$ cat src/rtl/pipe_stage_reg_pkg.sv
// Shared definitions for the elastic pipeline stage register: occupancy state
// encoding plus payload layouts of the fixed stage boundaries that instantiate it.
package pipe_stage_reg_pkg;

    typedef enum logic [1:0] {
        ST_EMPTY = 2'd0,
        ST_ONE   = 2'd1,
        ST_FULL  = 2'd2
    } stage_state_e;

    // IF/ID boundary: {instr, pc}
    localparam int IF_ID_PC_OFF    = 0;
    localparam int IF_ID_PC_W      = 32;
    localparam int IF_ID_INSTR_OFF = IF_ID_PC_OFF + IF_ID_PC_W;
    localparam int IF_ID_INSTR_W   = 32;
    localparam int IF_ID_W         = IF_ID_INSTR_OFF + IF_ID_INSTR_W;

    // MEM/WB boundary: {reg_write, wb_data, rd}
    localparam int MEM_WB_RD_OFF    = 0;
    localparam int MEM_WB_RD_W      = 5;
    localparam int MEM_WB_WDATA_OFF = MEM_WB_RD_OFF + MEM_WB_RD_W;
    localparam int MEM_WB_WDATA_W   = 32;
    localparam int MEM_WB_REGWR_OFF = MEM_WB_WDATA_OFF + MEM_WB_WDATA_W;
    localparam int MEM_WB_W         = MEM_WB_REGWR_OFF + 1;

    function automatic logic [IF_ID_W-1:0] pack_if_id(
        input logic [IF_ID_INSTR_W-1:0] instr,
        input logic [IF_ID_PC_W-1:0]    pc
    );
        return {instr, pc};
    endfunction

    function automatic logic [MEM_WB_W-1:0] pack_mem_wb(
        input logic                      reg_write,
        input logic [MEM_WB_WDATA_W-1:0] wb_data,
        input logic [MEM_WB_RD_W-1:0]    rd
    );
        return {reg_write, wb_data, rd};
    endfunction

endpackage

$ cat src/rtl/pipe_stage_reg.sv
// Elastic pipeline stage register: valid/ready handshake, flush to a bubble and
// an optional two-entry skid buffer that makes IN_READY a pure register output.
module pipe_stage_reg
    import pipe_stage_reg_pkg::*;
#(
    parameter int unsigned      WIDTH     = 32,
    parameter int unsigned      SKID      = 1,
    parameter logic [WIDTH-1:0] RESET_VAL = '0
) (
    input  logic             CLK,
    input  logic             RST,
    input  logic             FLUSH,
    input  logic             IN_VALID,
    output logic             IN_READY,
    input  logic [WIDTH-1:0] IN_DATA,
    output logic             OUT_VALID,
    input  logic             OUT_READY,
    output logic [WIDTH-1:0] OUT_DATA,
    output logic [1:0]       COUNT
);

    stage_state_e     state_reg, state_next;
    logic [WIDTH-1:0] main_reg, main_next;
    logic             in_ready;
    logic             out_valid;
    logic             in_fire;
    logic             out_fire;

    // Gating with RST keeps the handshake quiet even before the first reset edge.
    assign out_valid = (state_reg != ST_EMPTY) && !RST;
    assign in_fire   = IN_VALID && in_ready;
    assign out_fire  = out_valid && OUT_READY;

    assign IN_READY  = in_ready;
    assign OUT_VALID = out_valid;
    assign OUT_DATA  = main_reg;
    assign COUNT     = RST ? 2'd0 : state_reg;

    always_ff @(posedge CLK) begin
        if (RST) begin
            state_reg <= ST_EMPTY;
            main_reg  <= RESET_VAL;
        end else begin
            state_reg <= state_next;
            main_reg  <= main_next;
        end
    end

    generate
        if (SKID != 0) begin : g_skid
            logic [WIDTH-1:0] skid_reg, skid_next;
            logic             in_ready_reg;

            always_comb begin
                state_next = state_reg;
                main_next  = main_reg;
                skid_next  = skid_reg;
                if (FLUSH) begin
                    state_next = ST_EMPTY;
                    main_next  = RESET_VAL;
                    skid_next  = RESET_VAL;
                end else begin
                    case (state_reg)
                        ST_EMPTY: begin
                            if (in_fire) begin
                                state_next = ST_ONE;
                                main_next  = IN_DATA;
                            end
                        end
                        ST_ONE: begin
                            if (in_fire && out_fire) begin
                                main_next = IN_DATA;
                            end else if (in_fire) begin
                                state_next = ST_FULL;
                                skid_next  = IN_DATA;
                            end else if (out_fire) begin
                                state_next = ST_EMPTY;
                            end
                        end
                        ST_FULL: begin
                            // Skid entry is always younger than main, so it moves up only.
                            if (out_fire) begin
                                state_next = ST_ONE;
                                main_next  = skid_reg;
                            end
                        end
                        default: state_next = ST_EMPTY;
                    endcase
                end
            end

            always_ff @(posedge CLK) begin
                if (RST) begin
                    skid_reg     <= RESET_VAL;
                    in_ready_reg <= 1'b1;
                end else begin
                    skid_reg     <= skid_next;
                    in_ready_reg <= (state_next != ST_FULL);
                end
            end

            assign in_ready = in_ready_reg && !RST;
        end else begin : g_single
            always_comb begin
                state_next = state_reg;
                main_next  = main_reg;
                if (FLUSH) begin
                    state_next = ST_EMPTY;
                    main_next  = RESET_VAL;
                end else if (in_fire) begin
                    state_next = ST_ONE;
                    main_next  = IN_DATA;
                end else if (out_fire) begin
                    state_next = ST_EMPTY;
                end
            end

            assign in_ready = (!out_valid || OUT_READY) && !RST;
        end
    endgenerate

endmodule

$ cat config.mk
export PLATFORM = ihp-sg13g2
export DESIGN_NAME = pipe_stage_reg
export DESIGN_NICKNAME = d
export VERILOG_FILES = /design/src/rtl/pipe_stage_reg_pkg.sv /design/src/rtl/pipe_stage_reg.sv
export SDC_FILE = /design/constraint.sdc
export NUM_CORES = 1
export LEC_CHECK = 0
export ABC_AREA = 1
export BUFFER_PORTS_ARGS = -buffer_cell sg13g2_buf_2
export CAP_MARGIN = 40
export CORE_MARGIN = 22
export CORE_UTILIZATION = 52
export DETAILED_ROUTE_END_ITERATION = 16
export PLACE_DENSITY = 0.86
export SYNTH_ARGS = -nofsm -noshare
export SYNTH_HDL_FRONTEND = slang
export SYNTH_SLANG_ARGS = --single-unit
$ cat constraint.sdc
create_clock -name CLK -period 1.4 [get_ports CLK]
set_input_delay 0.07 -clock CLK [delete_from_list [all_inputs] [get_ports CLK]]
set_output_delay 0.07 -clock CLK [all_outputs]
set_load 0.005 [all_outputs]
==> results of run 1 <==
==> metal layers <==
layer   up-vias  routed length [µm]
Metal3      114                5690
Metal2     1541                7500
Metal4        0                 660
Metal1     1974                   -
Metal5        -                   0
==> Yosys cell counts <==
master and count:
tiehi 1, dfrbpq_1 67, nor3_1 1, buf_1 27, buf_2 7, nand2_1 99, inv_1 72, nand2_2 2
nand2b_1 32, and2_1 1, nand3_1 67, nor2_1 102, a21oi_1 2, nor3_2 1, nor2b_1 64
==> metrics by stage <==
step           worst slack, ps  cells
2_1_floorplan              455    611
3_3_place_gp               258    702
3_5_place_dp               127    703
4_1_cts                    103    734
5_1_grt                  -6.04    734
6_report                   134    734
==> power by group <==
| part | total, µW | internal (µW) | switching (µW) |
|---|---|---|---|
| Sequential | 2650 | 2640 | 12.0 |
| Clock | 1440 | 888 | 554 |
| Combinational | 356 | 167 | 188 |
==> worst paths after layout <==
path / endpoint / slack, ps / cells after the start
min reg2reg: OUT_DATA[13]$_SDFFE_PP0P_ / 350 / 2
min: g_skid.skid_reg[8]$_SDFFE_PP0P_ / 10 / 5
max reg2reg: OUT_DATA[3]$_SDFFE_PP0P_ / 130 / 9
max: OUT_DATA[3]$_SDFFE_PP0P_ / 130 / 9
==> final cells by class <==
class                      instances  share of cell area
clock buffer                      17              0.0449
clock inverter                    13             0.00811
inverter                          72              0.0449
multi-input combinational        371               0.346
sequential                        67               0.376
tie                               67              0.0558
timing repair buffer             127               0.124
==> timing repair <==
item | in CTS | in global routing
hold endpoints to repair | 1 | 0
setup buffers | 0 | 0
gates resized for setup | 0 | 1
setup endpoints to repair | 0 | 8
hold buffers | 1 | 0
==> critical path: stages, from the launching register on <==
cell	delay, ps
dfrbpq_1	220
inv_1	80
nand3_1	120
nand2_1	90
buf_1	160
buf_2	140
buf_1	170
nand3_1	110
nand2_1	50
nor2b_1	30
==> cells by family (layout without fill, tap and decap cells) <==
kind of cell | count (synthesis) | count (layout) | share of synthesized area
AOI/OAI and AO/OA | 2 | 2 | 0.00261
and+or+nand+nor | 369 | 369 | 0.431
DFF | 67 | 67 | 0.472
buffers and inverters | 106 | 229 | 0.0937
other | 1 | 67 | 0.00104
==> metrics.md, run 1 <==
| Metric | Value |
|---|---|
| Synth cell types | `15` |
| Final ANT Viol Nets | `0` |
| Max-slew violation count | `0` |
| Commonest non-fill, non-tap cell in the layout | `nor2_1` |
| Max-fanout violation count | `1` |
| Synthesized area | `between 6000 and 7000 µm²` |
| Final Cell Area | `8720 µm²` |
| Data arrival, critical path | `approximately 1500 ps` |
| PnR Total Power | `4450 µW` |
| Status | `finished with violations` |
| Fill count | `677` |
| Die Ht | `160 µm` |
| Initial antenna violation count | `0` |
| CTS Sinks | `67` |
| Global routing Metal2 resource utilization | `0.199` |
| Fraction of layout cells with a size suffix above 1 | `0.131` |
| Commonest cells after routing, fill and taps aside | `nor2_1 (102), nand2_1 (98), inv_1 (85), buf_2 (74)` |
| Hold WS | `14.5 ps` |
| First-pass DRT Iterations | `4` |
| Gr usage total | `0.0745` |
| CTS tree | `done` |
| H-tree lvl count | `4` |
| Req. time, crit path | `1620 ps` |
| Core outline area | `13100 µm²` |
| Inserted Diodes | `0` |
| Top post-synthesis cells by area | `dfrbpq_1 (47%), nor2_1 (11%), nand2_1 (10%), nand3_1 (8.7%), nor2b_1 (8.4%)` |
| Worst min-delay path category | `in -> reg` |
| Metal4 usage | `0.00160` |
| Final Critical Period | `1270 ps` |
| RR Startpoint | `state_reg[1]$_SDFF_PP0_` |
| Tcrit/Tclk final | `0.904` |
| Leakage | `around 0.31 µW` |
| Top Usage Layer GRT | `Metal2` |
| Post-synth top area cell | `dfrbpq_1` |
| FF+latch count, synth | `67` |
| Synth Area per Inst | `12.8 µm²` |
| Row count | `30` |
| GRT overflow | `0` |
| Post-synthesis cell count | `roughly 550` |
| Final WL | `13900 µm` |
| Sequential cell area | `3280 µm²` |
| HP Start | `IN_DATA[8]` |
| Slew headroom | `0.924` |
| Residual DRC count | `0` |
| Crit start category | `flip-flop` |
| First-pass GRT wire length | `21900 µm` |
| Util after Layout | `0.668` |
| Crit path from | `state_reg[1]$_SDFF_PP0_` |
| CTS buffer count | `17` |
| CTS root buf | `buf_4` |
| Initial DRC count | `196` |
| Clock tree buffer depth | `2` |
| Grt Metal3 use | `0.109` |
| Die area | `25500 µm²` |
| Initial Util | `0.532` |
| Chip Width | `160 µm` |
| Crit path capture type | `flip-flop` |
| Area delta synth->final | `25.4%` |
| RD Place Congestion | `0.522` |
| Seq/Total Area, Yosys | `0.472` |
| Vias/cell | `4.94` |
| Ys Warns | `1` |
| Multi-input gate area | `3020 µm²` |
| Final Hold Viols | `0` |
| Largest net degree at the start of global routing | `17` |
| Max-cap viol count | `0` |
| Max VDD drop | `8.18 mV` |
| Num ports | `73` |
| Clk Latency, worst-skew pair | `330 ps` |
| DR vias | `3629` |
| Nets | `760` |
| Synth top area share | `0.472` |
| CP max FO | `8` |
| Crit path kind | `reg -> reg` |
| Post-DP HPWL | `11100 µm` |
| Fin Clk Skew | `3.33 ps` |
| Count of input and output buffers | `72` |
| Num tapcells | `0` |
| Violated checks | `fanout limit` |
| DR WL/cell | `18.9 µm` |
| Vias in the first global route | `3613` |
| Clk slew on worst S/H paths | `around 30 ps` |
| Pwr dens | `510 nW/µm²` |
| Post-DP Area | `8240 µm²` |
| Setup Total Neg Slack | `0 ps` |
| Endpoints failing setup | `0` |
| Worst-Margin Slew | `191 ps` |
| Max Clk Rate | `0.790 GHz` |
Power figures use the tool's default switching activity.
==> run 2: changes to the inputs <==
ABC_AREA = not set   (was 1)
PLACE_DENSITY = not set   (was 0.86)
PLACE_DENSITY_LB_ADDON = 0.1   (was not set)
==> run 2 against run 1 <==
Against the previous run:
- the flow still finishes with violations (fanout limit)
- clock-buffer cell count is the same
- synthesized cell count shrank 30%
- non-clock buffer count grew 23
- critical path depth shrank 3
- die area shrank 7.7%
- sequential share of layout area grew 2.5 points
- wire length shrank 9.6%
- via count shrank 19%
- fmax grew 0.35%
- clock skew shrank 0.57 ps
- sequential cell count is the same
- worst hold slack gained 17 ps
- critical endpoint is now OUT_DATA[10]$_SDFFE_PP0P_
- highest routed layer unchanged
==> metrics.md, run 2 <==
| Metric | Value |
|---|---|
| Crit path kind | `reg -> reg` |
| Status | `finished with violations` |
| Req. time, crit path | `1600 ps` |
| RD Place Congestion | `~0.52` |
| Top post-synthesis cells by area | `dfrbpq_1 (53%), nand2_1 (15%), nand3_1 (5.1%), nor2b_1 (5.1%), o21ai_1 (5.1%)` |
| Max-cap viol count | `0` |
| Number of setup buffers added after CTS | `0` |
| Crit path capture type | `flip-flop` |
| Commonest cells after routing, fill and taps aside | `nand2_1 (129), buf_2 (80), dfrbpq_1 (67), tiehi (67)` |
| Pwr dens | `535 nW/µm²` |
| Synthesized area | `6210 µm²` |
| CTS buffer count | `17` |
| Sw Share | `0.159` |
| Multiplexer area fraction after synthesis | `0` |
| Initial Util | `0.539` |
| Post-synthesis cell count | `between 300 and 400` |
| Post-DP Area | `7140 µm²` |
| Max-fanout violation count | `1` |
| Crit path from | `state_reg[1]$_SDFF_PP0_` |
| Endpoints failing setup | `0` |
| Main combinational cell family by area after synthesis | `simple AND/OR/NAND/NOR gates` |
| Final Critical Period | `about 1300 ps` |
| Nets | `approximately 620` |
| Comb pwr share | `0.067` |
| Initial antenna violation count | `0` |
| Violated checks | `fanout limit` |
| Chip Width | `153 µm` |
| H-tree lvl count | `4` |
| R2R setup slack | `140 ps` |
| Gr usage total | `0.0749` |
| FF+latch count, synth | `67` |
| Die area | `23500 µm²` |
| Post-synthesis xor/xnor area fraction | `0` |
| Residual DRC count | `0` |
| Slew headroom | `0.881` |
| Tcrit/Tclk final | `0.901` |
| Max Clk Rate | `0.793 GHz` |
| Synth top area share | `0.528` |
| Hold WS | `31.1 ps` |
| Sw power | `between 600 and 700 µW` |
| Leakage | `0.254 µW` |
| DR WL/cell | `21.0 µm` |
| Num tapcells | `0` |
| Most common cell in the netlist | `nand2_1` |
| Final ANT Viol Nets | `0` |
| Area delta synth->final | `31.6%` |
| Initial DRC count | `176` |
| Synth Area per Inst | `16.4 µm²` |
| CP peak stage delay | `270 ps` |
| Post-synthesis compound-gate area fraction | `0.0978` |
| Max-slew violation count | `0` |
| Int Pwr | `3680 µW` |
| CP cell instances | `buf_1, nor2b_2, buf_1, nand2_1, nand3_1, nor2b_1` |
| Finished Layout Cells | `596` |
| Ys flop type | `dfrbpq_1` |
| Seq pwr share | `0.606` |
| PnR Total Power | `between 4000 and 5000 µW` |
| Seq/Total Area, Yosys | `0.528` |
| Vias/cell | `approximately 5.0` |
| First-pass GRT wire length | `~20000 µm` |
| Inserted Diodes | `0` |
| Clock Power Share | `0.327` |
| Fin Clk Skew | `2.76 ps` |
| Setup Total Neg Slack | `0 ps` |
| Final Hold Viols | `0` |
| Clk slew on worst S/H paths | `30 ps` |
| Crit start category | `flip-flop` |
| Final Cell Area | `8180 µm²` |
| GRT overflow | `0` |
| Max VDD drop | `7.30 mV` |
| Clock tree buffer depth | `2` |
| Synth cell count leaders | `nand2_1 (129), dfrbpq_1 (67), nand3_1 (35), nor2b_1 (35), o21ai_1 (35)` |
| Post-DP HPWL | `9600 µm` |
| Count of input and output buffers | `72` |
| Num ports | `73` |
| Largest net degree at the start of global routing | `17` |
| Core outline area | `about 12000 µm²` |
| RR Startpoint | `state_reg[1]$_SDFF_PP0_` |
| R2R Path End | `OUT_DATA[10]$_SDFFE_PP0P_` |
| Cell total after placement | `531` |
| Worst r2r path cells | `6` |
| Row count | `28` |
| Data arrival, critical path | `1460 ps` |
| Vias in the first global route | `3078` |
| Worst path slowest cell | `nor2b_2` |
| Fraction of layout cells with a size suffix above 1 | `0.176` |
| Simple-gate share of the synthesized area | `0.280` |
| Ys Warns | `1` |
| First-pass DRT Iterations | `5` |
| Post-synth top area cell | `dfrbpq_1` |
| CP max FO | `8` |
| Commonest non-fill, non-tap cell in the layout | `nand2_1` |
| Worst min-delay path category | `in -> reg` |
| RSZ-0062 raised after global routing | `no` |
| CTS tree | `done` |
| DR vias | `around 3000` |
| CTS Sinks | `67` |
| Worst-Margin Slew | `297 ps` |
| Synth cell types | `23` |
| Crit path to | `OUT_DATA[10]$_SDFFE_PP0P_` |
| Die Ht | `153 µm` |
| CTS root buf | `buf_4` |
| Final WL | `12500 µm` |
| Critical path's most frequent cell | `buf_1` |
| Clk Latency, worst-skew pair | `around 330 ps` |
run 2: changes by cell type after synthesis, sizes merged, moves of 4 or more:
cell / previous run / this run
buf: 34 / 30
nand2: 101 / 129
a21oi: 2 / 32
nor2: 102 / 3
nor2b: 64 / 38
inv: 72 / 1
nand2b: 32 / 1
nand3: 67 / 35
o21ai: 0 / 35
run 2: power groups by stage:
| stage | registers [µW] | clock network [µW] | logic, µW |
|---|---|---|---|
| 3_5_place_dp | 2680 | 0 | 232 |
| 3_3_place_gp | 2680 | 0 | 229 |
| 4_1_cts | 2650 | 1470 | 292 |
| 2_1_floorplan | 2670 | 0 | 163 |
| 5_1_grt | 2650 | 1540 | 327 |
| 6_report | 2650 | 1430 | 295 |
run 2: logic make-up (layout without fill, tap and decap cells):
| family | Yosys count | in the layout |
|---|---|---|
| AND/OR/NAND/NOR | 214 | 214 |
| AO/OA/AOI/OAI | 67 | 67 |
| flip-flops | 67 | 67 |
| buffers and inverters | 31 | 181 |
| other | 1 | 67 |
run 2: worst min path at each step:
stage,slack [ps],startpoint,endpoint,depth (start not counted)
2_1_floorplan,170,RST,COUNT[0],1
3_3_place_gp,250,IN_DATA[17],g_skid.skid_reg[17]$_SDFFE_PP0P_,3
3_5_place_dp,250,IN_DATA[2],g_skid.skid_reg[2]$_SDFFE_PP0P_,3
4_1_cts,20,RST,OUT_DATA[24]$_SDFFE_PP0P_,4
5_1_grt,30,RST,state_reg[1]$_SDFF_PP0_,3
6_report,30,RST,OUT_DATA[24]$_SDFFE_PP0P_,4
run 2: per-layer routing:
| layer | global-route usage | up-vias | wire length, µm |
|---|---|---|---|
| Metal5 | 0 | - | 0 |
| Metal4 | 0.00156 | 0 | 272 |
| Metal2 | 0.193 | 1265 | 7040 |
| Metal1 | - | 1645 | - |
| Metal3 | 0.115 | 44 | 5210 |
run 2: worst max-delay path: cells and delay by family, from the launching register on:
kind / cells / cell delay, ps
DFF: 1 / 220
buffers and inverters: 2 / 380
and+or+nand+nor: 4 / 520
run 2: layout make-up:
class	count	area (µm²)
Fill cell	587	3360
Inverter	1	5.44
Sequential cell	67	3280
Timing Repair Buffer	150	1580
Multi-Input combinational cell	281	2360
Tie cell	67	486
Clock inverter	13	70.8
Clock buffer	17	392
run 2: what timing repair did:
| item | 4_1_cts | 5_1_grt |
|---|---|---|
| endpoints found under the setup margin | 0 | 1 |
| gates resized for setup | 0 | 1 |
| hold buffers | 35 | 0 |
| hold endpoints to repair | 45 | 0 |
run 2: metrics by stage:
step | setup WS (ps) | util
floorplan | 461 | -
global placement | 183 | 0.619
detailed placement | 153 | 0.619
CTS | 70.3 | 0.708
global route | 25.7 | 0.709
finish | 139 | 0.709
==> run 3: changes to the inputs <==
CORE_UTILIZATION = 35   (was 52)
PLACE_DENSITY = 0.64   (was not set)
PLACE_DENSITY_LB_ADDON = not set   (was 0.1)
==> run 3 against run 2 <==
Against the previous run:
- the run still ends with fanout limit unresolved
- clock-buffer cell count stayed put
- non-clock buffer count rose by 3
- worst hold slack better by 18 ps
- largest power group unchanged
==> metrics.md, run 3 (synthesis gave the netlist of run 2 again) <==
| Metric | Value |
|---|---|
| CP max FO | `7` |
| Die Ht | `177 µm` |
| CP peak stage delay | `between 300 and 400 ps` |
| Clk slew on worst S/H paths | `30 ps` |
| Tcrit/Tclk final | `0.947` |
| Num ports | `73` |
| Max-fanout violation count | `1` |
| Worst Path Buf+Inv | `3` |
| Metal4 usage | `0.000874` |
| CTS root buf | `buf_4` |
| Max-cap viol count | `0` |
| Clk Latency, worst-skew pair | `around 330 ps` |
| Vias in the first global route | `3146` |
| Gr usage total | `0.0565` |
| Setup Total Neg Slack | `0 ps` |
| Worst-Margin Slew | `192 ps` |
| DR WL/cell | `21.2 µm` |
| CP cell instances | `buf_1, nand2b_2, buf_2, o21ai_1, nand3_1, dlygate4sd3_1` |
| Residual DRC count | `0` |
| Initial Util | `0.353` |
| Wl on Metal2 | `7230 µm` |
| Cell family with most CP delay | `buffers and inverters` |
| Nets | `between 600 and 700` |
| Final ANT Viol Nets | `0` |
| Commonest non-fill, non-tap cell in the layout | `nand2_1` |
| Max Clk Rate | `~0.75 GHz` |
| First-pass GRT wire length | `19700 µm` |
| Req. time, crit path | `1620 ps` |
| Fin Clk Skew | `3.63 ps` |
| Commonest cells after routing, fill and taps aside | `nand2_1 (129), buf_2 (78), dfrbpq_1 (67), tiehi (67), buf_1 (39)` |
| H-tree lvl count | `4` |
| Initial antenna violation count | `0` |
| CTS buffer count | `17` |
| Count of input and output buffers | `approximately 70` |
| CTS tree | `done` |
| First-pass DRT Iterations | `4` |
| Max VDD drop | `8.73 mV` |
| Global routing Metal2 resource utilization | `0.150` |
| Slew headroom | `0.923` |
| Leakage | `0.625 µW` |
| Util after Layout | `0.465` |
| Largest net degree at the start of global routing | `17` |
| Die area | `approximately 31000 µm²` |
| Status | `finished with violations` |
| Violated checks | `fanout limit` |
| Initial DRC count | `129` |
| Worst min-delay path category | `in -> reg` |
| Inserted Diodes | `0` |
| R2R setup slack | `roughly 74 ps` |
| Crit path kind | `reg -> reg` |
| Row count | `35` |
| Final Critical Period | `around 1300 ps` |
| Final WL | `12700 µm` |
| GRT overflow | `0` |
| Endpoints failing setup | `0` |
| Max-slew violation count | `0` |
| Data arrival, critical path | `roughly 1500 ps` |
| Post-DP HPWL | `9630 µm` |
| Crit start category | `flip-flop` |
| DR WL Metal4 | `178 µm` |
| Num tapcells | `0` |
| RD Place Congestion | `0.506` |
| Core outline area | `17600 µm²` |
| Clock tree buffer depth | `2` |
| Pwr dens | `538 nW/µm²` |
| DR WL Metal3 | `5260 µm` |
| Number of setup buffers added after CTS | `0` |
| CTS Sinks | `67` |
| Top Usage Layer GRT | `Metal2` |
| Fill count | `1094` |
| Fraction of layout cells with a size suffix above 1 | `0.170` |
| Worst path slowest cell | `dlygate4sd3_1` |
| DR vias | `3037` |
| Chip Width | `between 150 and 200 µm` |
| Grt Metal3 use | `0.0833` |
| Hold WS | `49.0 ps` |
| Final Hold Viols | `0` |
| Crit path capture type | `flip-flop` |
| Area delta synth->final | `31.6%` |
| RSZ-0062 raised after global routing | `no` |
| Vias/cell | `between 5 and 6` |
run 3: changes by cell type in the layout (fill, tap and decap cells not counted):
| cell | before | now |
|---|---|---|
| buf_1 | 33 | 39 |
| buf_2 | 80 | 78 |
| buf_8 | 18 | 17 |
run 3: cell type report:
class | instances | area [µm²] | share of cell area
flip-flops and latches | 67 | 3280 | 0.401
multi-input cells | 281 | 2360 | 0.288
repair buffers | 153 | 1590 | 0.194
tie cells | 67 | 486 | 0.0595
clock buffers | 17 | 392 | 0.0479
clock inverters | 13 | 70.8 | 0.00865
inverters | 1 | 5.44 | 0.000666
run 3: timing repair:
action | CTS | global route
hold buffers | 35 | 0
hold endpoints to repair | 44 | 0
resized for setup | 0 | 1
setup endpoints to repair | 0 | 1
run 3: metal layers:
layer | share of wire | up-vias
Metal4 | 0.014 | 0
Metal2 | 0.57 | 1350
Metal5 | 0 | -
Metal1 | - | 1653
Metal3 | 0.42 | 34
run 3: stage by stage:
stage | setup WS, ps | std cells | instance area, µm² | total power, µW
6_report | 73.7 | 599 | 8180 | 4400
5_1_grt | 7.49 | 599 | 8180 | 4550
4_1_cts | 13.1 | 599 | 8170 | 4440
3_5_place_dp | 151 | 534 | 7140 | 2910
3_3_place_gp | 185 | 534 | 7140 | 2910
2_1_floorplan | 461 | 446 | 6690 | 2840
run 3: report_power, final:
group | total [µW] | switching (µW) | internal [µW]
Sequential | 2650 | 15.6 | 2640
Combinational | 294 | 137 | 157
Clock | 1460 | 566 | 888
run 3: path summary, 6_finish.rpt:
path | startpoint | to | depth (start not counted)
worst max-delay path | state_reg[1]$_SDFF_PP0_ | g_skid.in_ready_reg$_SDFF_PP1_ | 6
worst min-delay path | RST | OUT_DATA[22]$_SDFFE_PP0P_ | 4
worst max register to register | state_reg[1]$_SDFF_PP0_ | g_skid.in_ready_reg$_SDFF_PP1_ | 6
worst min register to register | g_skid.skid_reg[14]$_SDFFE_PP0P_ | g_skid.skid_reg[14]$_SDFFE_PP0P_ | 2
run 3: worst min-delay path, delay by kind of cell:
family / cells / cell delay [ps]
compound gates: 1 / 50
simple gates: 2 / 130
buf+inv: 1 / 90
